`src/rtl/pcecd_cmd_collector.sv`:
```
// pcecd_cmd_collector
//
// Collects a SCSI command descriptor block (CDB) from the initiator during the
// COMMAND phase. It uses a REQ/ACK handshake with one byte per handshake. The
// CDB length comes from the opcode group in byte 0:
//   group 0       -> 6 bytes
//   groups 1,2,6,7 -> 10 bytes
//   groups 3,4,5  -> illegal; only byte 0 is captured and o_cmd_error is set
// The finished CDB is presented with o_cdb_valid and held until i_cdb_ack.
//
// Optional feature (macro PCECD_CMDBUF_TIMEOUT_EN):
//   A per-byte watchdog. If the handshake stalls for TIMEOUT_CYCLES cycles in
//   REQ_HI or ACK_LO, the command is aborted and o_timeout pulses for one
//   cycle. In the default build (macro undefined) o_timeout is tied to 0 and
//   the FSM waits indefinitely.
//
// Ports:
//   i_clk        sole clock, posedge
//   i_RESET_N    synchronous active-low reset
//   i_bus_rst    initiator bus RST; same effect as reset, highest priority
//   i_phase_cmd  target is in COMMAND phase
//   i_DB[7:0]    initiator data byte
//   i_ACK        initiator ACK level
//   o_REQ        target REQ for the next command byte
//   o_cdb[79:0]  collected CDB; byte n at [8n+7:8n]; unused bytes read 0
//   o_cdb_len    bytes collected (1, 6 or 10 when valid)
//   o_cdb_valid  CDB complete, held until i_cdb_ack
//   i_cdb_ack    consumer has taken the CDB
//   o_cmd_error  illegal opcode group; qualifies o_cdb_valid
//   o_timeout    one-cycle pulse on byte timeout
module pcecd_cmd_collector #(
    parameter int unsigned TIMEOUT_CYCLES = 1024
) (
    input  logic        i_clk,
    input  logic        i_RESET_N,
    input  logic        i_bus_rst,
    input  logic        i_phase_cmd,
    input  logic [7:0]  i_DB,
    input  logic        i_ACK,
    output logic        o_REQ,
    output logic [79:0] o_cdb,
    output logic [3:0]  o_cdb_len,
    output logic        o_cdb_valid,
    input  logic        i_cdb_ack,
    output logic        o_cmd_error,
    output logic        o_timeout
);

    typedef enum logic [1:0] {
        IDLE,
        REQ_HI,
        ACK_LO,
        DONE
    } state_t;

    state_t      state_q, state_d;
    logic [79:0] cdb_q, cdb_d;
    logic [3:0]  count_q, count_d;
    logic [3:0]  target_len;
    logic        illegal_op;
    logic        soft_rst;

    assign soft_rst = !i_RESET_N || i_bus_rst;

    // Byte 0 is only read in ACK_LO and DONE, where it has already been stored.
    always_comb begin
        target_len = 4'd1;
        illegal_op = 1'b0;
        unique case (cdb_q[7:5])
            3'd0:                   target_len = 4'd6;
            3'd1, 3'd2, 3'd6, 3'd7: target_len = 4'd10;
            default: begin
                target_len = 4'd1;
                illegal_op = 1'b1;
            end
        endcase
    end

`ifdef PCECD_CMDBUF_TIMEOUT_EN
    localparam int unsigned TIMER_W = $clog2(TIMEOUT_CYCLES) + 1;

    logic [TIMER_W-1:0] timer_q, timer_d;
    logic               waiting;
    logic               expired;
    logic               timeout_q;

    assign waiting = (state_q == REQ_HI) || (state_q == ACK_LO);
    // The timer is zero on the first cycle in a wait state, so hitting N-1
    // means N cycles have elapsed.
    assign expired = waiting && (timer_q == TIMER_W'(TIMEOUT_CYCLES - 1));
`endif

    always_comb begin
        state_d = state_q;
        cdb_d   = cdb_q;
        count_d = count_q;

        unique case (state_q)
            IDLE: begin
                if (i_phase_cmd) begin
                    cdb_d   = '0;
                    count_d = '0;
                    state_d = REQ_HI;
                end
            end
            REQ_HI: begin
                if (!i_phase_cmd) begin
                    count_d = '0;
                    state_d = IDLE;
                end else if (i_ACK) begin
                    // The count never reaches 10 here. The guard keeps a
                    // stray write from landing outside the CDB.
                    for (int n = 0; n < 10; n++) begin
                        if (count_q == 4'(n)) begin
                            cdb_d[8*n +: 8] = i_DB;
                        end
                    end
                    if (count_q < 4'd10) begin
                        count_d = count_q + 4'd1;
                    end
                    state_d = ACK_LO;
                end
            end
            ACK_LO: begin
                if (!i_phase_cmd) begin
                    count_d = '0;
                    state_d = IDLE;
                end else if (!i_ACK) begin
                    state_d = (count_q >= target_len) ? DONE : REQ_HI;
                end
            end
            DONE: begin
                if (i_cdb_ack) begin
                    state_d = IDLE;
                end
            end
            default: state_d = IDLE;
        endcase

`ifdef PCECD_CMDBUF_TIMEOUT_EN
        if (expired) begin
            count_d = '0;
            state_d = IDLE;
        end
        // Clear on every state change, including an accepted byte
        // (REQ_HI -> ACK_LO).
        timer_d = (waiting && (state_d == state_q)) ? timer_q + TIMER_W'(1) : '0;
`endif
    end

    always_ff @(posedge i_clk) begin
        if (soft_rst) begin
            state_q <= IDLE;
            cdb_q   <= '0;
            count_q <= '0;
        end else begin
            state_q <= state_d;
            cdb_q   <= cdb_d;
            count_q <= count_d;
        end
    end

`ifdef PCECD_CMDBUF_TIMEOUT_EN
    always_ff @(posedge i_clk) begin
        if (soft_rst) begin
            timer_q   <= '0;
            timeout_q <= 1'b0;
        end else begin
            timer_q   <= timer_d;
            timeout_q <= expired;
        end
    end

    assign o_timeout = timeout_q;
`else
    assign o_timeout = 1'b0;
`endif

    assign o_REQ       = (state_q == REQ_HI);
    assign o_cdb_valid = (state_q == DONE);
    assign o_cmd_error = (state_q == DONE) && illegal_op;
    assign o_cdb       = cdb_q;
    assign o_cdb_len   = count_q;

endmodule

```
`config.mk`:
```
export PLATFORM = asap7
export DESIGN_NAME = pcecd_cmd_collector
export DESIGN_NICKNAME = d
export VERILOG_FILES = /design/src/rtl/pcecd_cmd_collector.sv
export SDC_FILE = /design/constraint.sdc
export NUM_CORES = 1
export LEC_CHECK = 0
export BUFFER_PORTS_ARGS = -buffer_cell BUFx2_ASAP7_75t_R
export CAP_MARGIN = 20
export CORE_MARGIN = 1
export CORE_UTILIZATION = 40
export CORNER = WC
export DETAILED_ROUTE_END_ITERATION = 8
export GPL_TIMING_DRIVEN = 0
export PLACE_DENSITY = 0.61
export SYNTH_ARGS = -nofsm -noshare
export SYNTH_HDL_FRONTEND = slang
export SYNTH_SLANG_ARGS = --single-unit
```
`constraint.sdc`:
```
# times in ps, capacitances in fF
create_clock -name i_clk -period 445 [get_ports i_clk]
set_clock_uncertainty 15 [all_clocks]
set_input_delay 44.5 -clock i_clk [delete_from_list [all_inputs] [get_ports i_clk]]
set_output_delay 44.5 -clock i_clk [all_outputs]
set_load 3 [all_outputs]
```
* Word-level counts from Yosys, hierarchy flattened
Cells that the tools add are included.
** Cells by class
- $add $sub $neg :: 1
- $mul :: 0
- Divide/modulo/power cells :: 0
- Magnitude comparators :: 2
- Equality and inequality tests :: 34
- Shift operators :: 0
- Mux-type cells :: 30
- Bitwise operators :: 0
- Reductions and logical operators :: 22
** Operators with widths (number)
- $mux 80 :: 3
- $pmux 80 s2 :: 1
- $mux 8 :: 10
- $reduce_and 5->1 :: 11
- $ne 2x1->1 const B :: 11
- $mux 4 :: 5
- $eq 4x3->1 const B :: 4
- $mux 2 :: 7
- $pmux 4 s3 :: 1
- $eq 4x2->1 const B :: 2
- $eq 4x4->1 const B :: 2
- $ne 2x2->1 const B :: 4
- $pmux 2 s4 :: 1
- $pmux 4 s2 :: 1
- $eq 3x3->1 const B :: 2
- $ne 3x3->1 const B :: 2
- $reduce_or 5->1 :: 1
- $add 4x1->4 const B :: 1
- $eq 2x2->1 const B :: 2
- $eq 4x1->1 const B :: 1
- $ge 4x4->1 :: 1
- $logic_not 4->1 :: 1
- $lt 4x4->1 const B :: 1
- $reduce_and 4->1 :: 1
- 13 further kinds :: 13
** Storage, ports and cells
- Register bits after elaboration :: 86
- Latch bits :: 0
- RAM bits :: 0
- ROM bits :: 0
- Input bits :: 14
- Output and inout bits :: 88
- Logic and storage cells :: 101
- Memories :: 0

* Longest topological paths before layout
Gate-level depths: netlist of the first run.
- Depth in word-level cells :: 8
- Depth in mapped cells :: 8
- Gate-level depth less buffers :: 4

* Worst setup path before layout of the first run
Ideal clock, no wire load.
- Kind :: reg-to-reg
- Start :: register count_q[0] (netlist: o_cdb_len[0])
- End :: register cdb_q[56] (netlist: o_cdb[56])
- Setup time :: 27.6 ps
- Arrival :: 364.6 ps
- Data required time :: 402.4 ps
- Setup slack :: 37.9 ps
- Cell stages (with the launch flop) :: 8
- Path buffers :: 3
- Clock period less this slack :: 407.1 ps
- Cell sequence :: DFFHQNx1 > BUFx4f > OR2x2 > OR3x1 > BUFx3 > AOI21x1 > OA211x2 > BUFx2
** On the way
- Longest elaborated chain between the ends :: 3
** Ends and longest elaborated chain
- start, declared :: RTL line 58 : logic [3:0] count_q, count_d;
- start signal, assigned :: RTL line 159 : count_q <= count_d;
- $eq 4x3->1 :: RTL line 114 : if (count_q == 4'(n)) begin
- $ne 2x1->1 (no line)
- $reduce_and 5->1 (no line)
- end signal, assigned :: RTL line 154 : cdb_q <= '0;
- end signal, assigned :: RTL line 158 : cdb_q <= cdb_d;
- end, declared :: RTL line 57 : logic [79:0] cdb_q, cdb_d;
No other way between the ends.
A chain may end at the register's enable or synchronous reset.

* Worst setup path in the final report of the first run
- Start :: register count_q[0] (netlist: o_cdb_len[0])
- End :: register cdb_q[59] (netlist: o_cdb[59])
Same word-level chain as after synthesis.

==> results by group, run 1 <==
Run status
  – Status: completed

Placed design
  – Post-Place Cells: 760
  – Gp weighted congestion: 0.5452
  – Post-DP HPWL: 1202 um
  – PortBufs: 100
  – Setup WS pre-CTS: 7.660 ps

Clocking
  – CTS tree: done
  – H-Tree Level Count: 3
  – Root buf cell: BUFx4
  – Total CTS buffers: 9
  – Sink Count: 86
  – Worst-Skew Late Latency: 94 ps
  – Clk buf depth: 2
  – Clock slew at reported path FFs: 39 ps
  – Hold buffer count at CTS: 0

Power and ir drop
  – Peak supply drop: 1.199 mV
  – Pwr dens: 4284 nW/um^2
  – Leakage power: 1.244 uW

Final layout
  – Most common cell after layout, fill and taps aside: BUFx2
  – Area of the multi-input gates: 34.83 sq um
  – Synthesis-to-layout area growth: 17.34%
  – Layout Nets: 697
  – Util after Layout: 0.4788
  – Non-Filler Instances: 785
  – Share of cells above drive strength 1: 0.6511
  – ANT cells: 0
  – Layout fillers: 957
  – Commonest non-fill, non-tap cells in the layout: BUFx2, INVx1, OA211x2, DFFHQNx1, AO211x2
  – Storage element area: 25.08 sq um

GRT
  – First-pass GRT wire length: 2512 um
  – Gr usage total: 0.08187
  – M3 Usage GRT: 0.1614
  – GRT M4 Usage: 0.01956
  – Largest net degree at the start of global routing: 13
  – Most used routing layer: M2
  – M2 Track Usage GR: 0.1870
  – Remaining Overflow, GRT: 0
  – Vias in the first global route: 4752

Detailed routing
  – Vias: 5328
  – Initial DRC count: 172
  – Routed WL per cell: 2.120 um
  – Post-route ant nets: 0
  – TritonRoute pass-1 iters: 4
  – Routed WL: 1664 um
  – Drt drc: 0
  – Vias per inst: 6.787

STA
  – Worst-Margin Slew: 102.8 ps
  – Max Freq: 2280 MHz
  – Final Hold Vio Count: 0
  – Final setup fails: 0
  – Final Worst Setup Slack: 6.419 ps
  – Slew margin rel.: 0.6788
  – Final setup TNS: 0 ps
  – Max-slew violations: 0
  – Hold Slack: 8.096 ps
  – Tmin final: 438.6 ps
  – Final period util: 0.9856

Worst setup path
  – Setup CP Type: register to register
  – R2R depth: 7
  – RR Startpoint: o_cdb_len[0]
  – CP Capture Type: register
  – CP Max Fanout: 10
  – Setup crit start: o_cdb_len[0]
  – Reg-to-reg critical path endpoint: o_cdb[59]
  – Crit start category: register
  – Data arrival, critical path: 500 ps
  – CP Data Required Time: 506 ps
  – Reg-to-reg slack, setup: 6 ps

Yosys
  – Mapped Cells: 560
  – Post-synthesis cell type count: 35
  – Sequential area share after synthesis: 0.3332
  – Synth warn: 1
  – Mapped Area: 75.26 sq um
  – #FFs+latches synth: 86
  – Syn Nets: 574
  – Post-Syn Area per Cell: 0.1344 sq um

Hold path
  – Min-delay src: i_phase_cmd
  – Hold Path Stages: 3
  – Min-delay worst type: input pin to register
  – Sink of the worst hold path: state_q[0]

Run
  – Maximum Capacitance Violations: 0

Floorplanning
  – DIE AREA: 247.0 sq um
  – # rows: 50
  – Height of the die: 15.72 um
  – Die W: 15.72 um
  – I/O pin count: 102
  – Core footprint: 184.4 sq um
  – Starting Density: 0.4081
-- logic make-up after synthesis --
family	count (synthesis)	share of synthesized area
buffers and inverters	227	0.2042
AO/OA/AOI/OAI	177	0.3760
flip-flops	86	0.3332
AND/OR/NAND/NOR	68	0.08427
adder cells (fa/ha/maj)	1	0.001744
other	1	0.0005812
-- power by group --
| part | internal, uW | total (uW) | leakage, uW | switching [uW] |
|---|---|---|---|---|
| Clock | 41.5 | 100 | 0.0230 | 58.6 |
| Combinational | 44.5 | 87.2 | 0.997 | 41.7 |
| Sequential | 189 | 191 | 0.224 | 2.06 |
| Total | 275 | 378 | 1.24 | 102 |
-- repair_timing --
action                                  4_1_cts  5_1_grt
setup buffers                                 0       12
hold endpoints to repair                      0        0
pin swaps                                     0        5
gates resized for setup                       3       10
endpoints found under the setup margin        1       72
-- worst max-delay path: stages, from the launching register on --
cell	delay, ps
DFFHQNx1	92
BUFx6f	43
OR2x2	43
OR3x1	46
BUFx3	43
AOI21x1	53
OA211x2	58
BUFx2	27
-- per-layer routing --
layer	share of wire	wire length [um]
M2	0.41	688
M7	0	0
M4	0.069	115
M3	0.48	795
M5	0.039	65
M6	0	0
-- layout make-up --
cell class                      count  area share
Clock buffer                       12     0.01486
Inverter                           92     0.04689
Buffer                            135      0.1311
Multi-Input combinational cell    246      0.3944
Sequential cell                    86      0.2840
Clock inverter                      1   0.0008255
Timing Repair Buffer              112     0.09444
Tie cell                            1   0.0004953
Tap cell                          100     0.03302
-- worst max path at each step --
stage                end  slack, ps  cells after the start
2_1_floorplan  o_cdb[56]         38                      7
3_3_place_gp   o_cdb[10]          8                      7
3_5_place_dp   o_cdb[77]          8                      7
4_1_cts        o_cdb[14]          1                      7
5_1_grt        o_cdb[59]       -0.8                      7
6_report       o_cdb[59]          6                      7
-- cell usage after synthesis, drive strengths merged --
master / n / share of area
AND2: 9 / 0.010
AND3: 13 / 0.015
AND4: 5 / 0.0074
AND5: 2 / 0.0031
AO21: 7 / 0.0081
AO211: 64 / 0.20
AO32: 2 / 0.0031
AOI21: 9 / 0.014
AOI211: 1 / 0.0023
AOI221: 1 / 0.0027
BUF: 135 / 0.15
DFFHQN: 86 / 0.33
INV: 92 / 0.055
MAJ: 1 / 0.0017
NAND2: 4 / 0.0054
NOR2: 3 / 0.0035
NOR3: 1 / 0.0021
OA21: 4 / 0.0054
OA211: 86 / 0.13
OA31: 3 / 0.0087
OR2: 9 / 0.010
OR3: 17 / 0.020
OR4: 5 / 0.0070
TIELO: 1 / 0.00058
-- stage by stage --
stage / total power, uW / cell area (sq um)
6_report: 378.3 / 88.31
5_1_grt: 389.0 / 88.31
4_1_cts: 378.2 / 87.03
3_5_place_dp: 283.5 / 85.47
3_3_place_gp: 282.7 / 85.47
2_1_floorplan: 266.0 / 75.26
-- state kept, by name, summed over array words and instances (netlist names) --
signal     flops
o_cdb_len      4
o_cdb         80
state_q        2
No activity file was read; power rests on OpenSTA's default activity.
==> inputs of run 2 (changes only) <==
--- a/config.mk
+++ b/config.mk
@@ -6,13 +6,13 @@
 export NUM_CORES = 1
 export LEC_CHECK = 0
 export BUFFER_PORTS_ARGS = -buffer_cell BUFx2_ASAP7_75t_R
-export CAP_MARGIN = 20
 export CORE_MARGIN = 1
 export CORE_UTILIZATION = 40
 export CORNER = WC
 export DETAILED_ROUTE_END_ITERATION = 8
 export GPL_TIMING_DRIVEN = 0
 export PLACE_DENSITY = 0.61
+export RECOVER_POWER = 25
 export SYNTH_ARGS = -nofsm -noshare
 export SYNTH_HDL_FRONTEND = slang
 export SYNTH_SLANG_ARGS = --single-unit
==> constraint.sdc (replaced) <==
# times in ps, capacitances in fF
create_clock -name i_clk -period 445 [get_ports i_clk]
set_clock_uncertainty 15 [all_clocks]
set_input_delay 66.75 -clock i_clk [delete_from_list [all_inputs] [get_ports i_clk]]
set_output_delay 66.75 -clock i_clk [all_outputs]
set_load 3 [all_outputs]
==> run 2 against run 1 <==
Net effect:
- sequential cell count is the same
- sequential power about the same
- setup slack gained 3.1 ps
- design area fell by 0.41%
- largest power group unchanged
- critical endpoint unchanged
- wire length down 0.54%
- critical path type unchanged
- highest routed layer unchanged
- non-clock buffer count is 4 lower
- via count decreased by 0.56%
- power shrank 0.45%
==> results by group, run 2 (same netlist as run 1, synthesis figures left out) <==
Hold path
  – Min-delay worst type: input pin to register

Worst setup path
  – Data arrival, critical path: 496 ps
  – Crit start category: register
  – CP Data Required Time: 506 ps
  – CP Capture Type: register
  – CP Max Fanout: 10
  – Setup CP Type: register to register

Detailed routing
  – Post-route ant nets: 0
  – Vias per inst: 6.784
  – Drt drc: 0
  – Vias: 5298
  – Initial DRC count: 169
  – Routed WL per cell: 2.119 um
  – TritonRoute pass-1 iters: 4
  – Routed WL: 1655 um

Floorplanning
  – I/O pin count: 102
  – DIE AREA: 247.0 sq um
  – Starting Density: 0.4081
  – Core footprint: 184.4 sq um
  – Height of the die: 15.72 um
  – Die W: 15.72 um
  – # rows: 50

STA
  – Final period util: 0.9786
  – Worst-Margin Slew: 102.9 ps
  – Final setup fails: 0
  – Max-slew violations: 0
  – Final Hold Vio Count: 0
  – Tmin final: 435.5 ps
  – RSZ-0062 raised after global routing: true
  – Max Freq: 2296 MHz
  – Slew margin rel.: 0.6784

Clocking
  – Total CTS buffers: 9
  – CTS tree: done
  – Worst-Skew Late Latency: 94 ps
  – Root buf cell: BUFx4
  – Hold buffer count at CTS: 0
  – H-Tree Level Count: 3
  – Sink Count: 86
  – Clock slew at reported path FFs: 37 ps
  – Clk buf depth: 2

Final layout
  – Non-Filler Instances: 781
  – Storage element area: 25.08 sq um
  – ANT cells: 0
  – Util after Layout: 0.4768
  – Synthesis-to-layout area growth: 16.85%
  – Layout Nets: 693
  – Layout fillers: 967
  – Area of the multi-input gates: 34.83 sq um
  – Most common cell after layout, fill and taps aside: BUFx2
  – Commonest non-fill, non-tap cells in the layout: BUFx2, INVx1, OA211x2, DFFHQNx1, AO211x2
  – Share of cells above drive strength 1: 0.6490
  – Max reg flops: 80

GRT
  – M2 Track Usage GR: 0.1875
  – Most used routing layer: M2
  – Vias in the first global route: 4778
  – Gr usage total: 0.08213
  – Largest net degree at the start of global routing: 13
  – M3 Usage GRT: 0.1622
  – Remaining Overflow, GRT: 0
  – First-pass GRT wire length: 2521 um
  – GRT M4 Usage: 0.01956

Power and ir drop
  – Total Power: 376.6 uW
  – Pwr dens: 4282 nW/um^2
  – Leakage power: 1.232 uW
  – Peak supply drop: 1.197 mV

Run status
  – Status: completed

Run
  – Maximum Capacitance Violations: 0

Placed design
  – PortBufs: 100
  – Post-Place Cells: 760
  – Gp weighted congestion: 0.5452
  – Post-DP HPWL: 1202 um
-- run 2: changes by cell type in the layout (fill, tap and decap cells not counted) --
cell	change
BUFx3	-4
BUFx4f	+3
BUFx6f	-2
BUFx2	-1
-- run 2: stage by stage --
stage | setup slack [ps] | setup TNS, ps | instance area, sq um | hold WS (ps)
finish | 9.530 | 0 | 87.95 | 30.79
global route | -6.683 | -77.61 | 87.95 | 24.58
CTS | 1.246 | 0 | 87.41 | 24.36
detailed placement | 7.660 | 0 | 85.47 | 114.8
global placement | 8.497 | 0 | 85.47 | 112.6
floorplan | 37.88 | 0 | 75.26 | 88.49
-- run 2: worst paths after layout --
check / start / endpoint / slack [ps] / depth (start not counted)
max: o_cdb_len[0] / o_cdb[59] / 10 / 7
min: i_phase_cmd / state_q[0] / 31 / 3
min reg2reg: o_cdb_len[2] / o_cdb_len[2] / 108 / 2
max reg2reg: o_cdb_len[0] / o_cdb[59] / 10 / 7
-- run 2: critical path, stage by stage, from the launching register on --
cell and delay [ps]:
DFFHQNx1 91, BUFx6f 42, OR2x2 43, OR3x1 46
BUFx3 43, AOI21x1 51, OA211x2 57, BUFx2 27
-- run 2: power by group --
group / switching [uW] / internal, uW / total, uW
logic: 41.4 / 43.9 / 86.4
clock network: 57.6 / 41.5 / 99.1
registers: 2.07 / 189 / 191
total: 101 / 274 / 377
-- run 2: cell type report --
class,count,area share
Tap cell,100,0.03316
Timing Repair Buffer,109,0.09184
Inverter,92,0.04708
Multi-Input combinational cell,246,0.3961
Clock buffer,12,0.01492
Sequential cell,86,0.2851
Tie cell,1,0.0004973
Buffer,134,0.1305
Clock inverter,1,0.0008289
-- run 2: metal layers --
layer / routed length (um) / share of wire / vias up
M1: - / - / 2084
M7: 0 / 0 / -
M5: 65 / 0.039 / 0
M3: 791 / 0.48 / 290
M2: 678 / 0.41 / 2850
M4: 119 / 0.072 / 74
M6: 0 / 0 / 0
-- run 2: repair_timing --
| item | 4_1_cts | 5_1_grt |
|---|---|---|
| endpoints found under the hold margin | 0 | 0 |
| setup endpoints to repair | 1 | 72 |
| setup buffers | 5 | 4 |
| pin swaps | 0 | 6 |
| resized for setup | 4 | 11 |
==> inputs of run 3 (changes only) <==
--- a/config.mk
+++ b/config.mk
@@ -11,7 +11,6 @@
 export CORNER = WC
 export DETAILED_ROUTE_END_ITERATION = 8
 export GPL_TIMING_DRIVEN = 0
-export PLACE_DENSITY = 0.61
 export RECOVER_POWER = 25
 export SYNTH_ARGS = -nofsm -noshare
 export SYNTH_HDL_FRONTEND = slang
==> constraint.sdc (replaced) <==
# times in ps, capacitances in fF
create_clock -name i_clk -period 445 [get_ports i_clk]
set_clock_uncertainty 15 [all_clocks]
set_input_delay 22.25 -clock i_clk [delete_from_list [all_inputs] [get_ports i_clk]]
set_output_delay 22.25 -clock i_clk [all_outputs]
set_load 3 [all_outputs]
==> run 3 against run 2 <==
Net effect:
- power grew 2.6%
- critical endpoint is now o_cdb[63]
- non-clock buffer count grew 5
- final cell count grew 1.0%
- worst hold slack lost 17 ps
- sequential power is essentially flat
==> results by group, run 3 (same netlist as run 1, synthesis figures left out) <==
Worst setup path
  – Reg-to-reg slack, setup: 12 ps
  – Reg-to-reg critical path endpoint: o_cdb[63]
  – Setup CP Type: register to register
  – CP Capture Type: register
  – Worst path cell trace: BUFx6f -> OR2x2 -> OR3x1 -> BUFx4f -> AOI21x1 -> OA211x2 -> BUFx2
  – CP Data Required Time: 506 ps
  – Data arrival, critical path: 494 ps
  – Top cell family by delay on the critical path: compound AO/OA/AOI/OAI gates
  – CP Max Fanout: 9
  – RR Startpoint: o_cdb_len[0]
  – Critical Path Max Stage Delay: 92 ps
  – Crit start category: register
  – Buf/Inv on CP: 3
  – Setup crit start: o_cdb_len[0]
  – R2R depth: 7
  – Slowest cell on the critical path: DFFHQNx1
  – Worst path depth: 7
  – Setup crit end: o_cdb[63]

STA
  – Final setup fails: 0
  – Max Freq: 2309 MHz
  – Final period util: 0.9734
  – Final Hold Vio Count: 0
  – Tmin final: 433.2 ps
  – Slew margin rel.: 0.6727
  – Max-slew violations: 0
  – Worst-Margin Slew: 104.7 ps
  – Final Worst Setup Slack: 11.83 ps
  – Hold Slack: 13.45 ps

Floorplanning
  – DIE AREA: 247.0 sq um
  – Die W: 15.72 um
  – Starting Density: 0.4081
  – I/O pin count: 102
  – Core footprint: 184.4 sq um
  – # rows: 50
  – Height of the die: 15.72 um

Detailed routing
  – Vias per inst: 6.651
  – Routed length on M2: 671 um
  – Initial DRC count: 147
  – Post-route ant nets: 0
  – Vias: 5248
  – Drt drc: 0
  – Routed WL: 1647 um
  – Routed WL per cell: 2.087 um
  – M4 routed WL: 128 um
  – M3 WL: 789 um
  – TritonRoute pass-1 iters: 4

Power and ir drop
  – Peak supply drop: 1.286 mV
  – Pwr dens: 4362 nW/um^2
  – Leakage power: 1.240 uW
  – Total Power: 386.2 uW

Run status
  – Status: completed

Clocking
  – Sink Count: 86
  – Clk buf depth: 2
  – CTS tree: done
  – Clock slew at reported path FFs: 39 ps
  – Worst-Skew Late Latency: 94 ps
  – Total CTS buffers: 9
  – Root buf cell: BUFx4
  – H-Tree Level Count: 3

Placed design
  – PortBufs: 100
  – Placed Area: 85.47 sq um
  – Gp weighted congestion: 0.5561
  – Setup WS pre-CTS: 4.562 ps
  – Post-DP HPWL: 1197 um

Final layout
  – ANT cells: 0
  – Commonest non-fill, non-tap cells in the layout: BUFx2, INVx1, OA211x2, DFFHQNx1, AO211x2
  – Synthesis-to-layout area growth: 17.65%
  – Finished layout cell area: 88.54 sq um
  – Layout Nets: 698
  – Layout fillers: 987
  – Max reg flops: 80
  – Share of cells above drive strength 1: 0.6517
  – Most common cell after layout, fill and taps aside: BUFx2

Hold path
  – Min-delay worst type: input pin to register

GRT
  – First-pass GRT wire length: 2516 um
  – Largest net degree at the start of global routing: 14
  – Gr usage total: 0.08194
  – Vias in the first global route: 4833
  – Remaining Overflow, GRT: 0

Run
  – Maximum Capacitance Violations: 0
run 3: cell types whose count changed in the layout (fill, tap and decap cells not counted), sizes merged:
cell	delta
INV	+1
BUF	+7
run 3: area by class of cell:
cell class,count,area (sq um),area share
clock inverters,2,0.1458,0.001647
flip-flops and latches,86,25.08,0.2832
repair buffers,113,8.281,0.09353
tie cells,1,0.04374,0.0004940
clock buffers,14,1.545,0.01745
plain buffers,135,11.62,0.1312
well taps,100,2.916,0.03293
multi-input cells,246,34.77,0.3927
inverters,92,4.141,0.04676
run 3: how the worst min path moves through the flow:
stage,startpoint,to,cells after the start
5_1_grt,i_cdb_ack,state_q[0],5
6_report,i_cdb_ack,state_q[0],5
3_3_place_gp,i_phase_cmd,state_q[0],3
4_1_cts,i_bus_rst,o_cdb_len[0],5
2_1_floorplan,i_phase_cmd,state_q[0],2
3_5_place_dp,i_phase_cmd,state_q[0],3
run 3: metrics by stage:
step / std cells / utilization / TNS, ps
floorplan: 560 / - / 0
global placement: 760 / 0.4634 / 0
detailed placement: 760 / 0.4634 / 0
CTS: 780 / 0.4742 / 0
global route: 789 / 0.4801 / -0.06811
finish: 789 / 0.4801 / 0
run 3: metal layers:
metal,vias to the layer above,global-route usage,part of all wire
M3,288,0.1615,0.48
M5,0,0.02733,0.035
M6,0,0,0
M7,-,0,0
M2,2796,0.1895,0.41
M1,2097,-,-
M4,67,0.02036,0.078
run 3: timing repair:
item,CTS,global route
setup buffers,1,7
endpoints found under the hold margin,3,2
pin swaps,1,7
gates resized for setup,0,14
hold buffers,3,2
endpoints found under the setup margin,1,71
run 3: power breakdown:
| part | internal (uW) | total [uW] | switching, uW |
|---|---|---|---|
| sequential | 189 | 191 | 2.03 |
| combinational | 44.1 | 86.5 | 41.4 |
| clock | 48.5 | 109 | 60.2 |
run 3: worst min-delay path: cells and delay by family:
kind	cells	cell delay [ps]
AND/OR/NAND/NOR	1	27
buffers and inverters	3	60
AO/OA/AOI/OAI	1	39
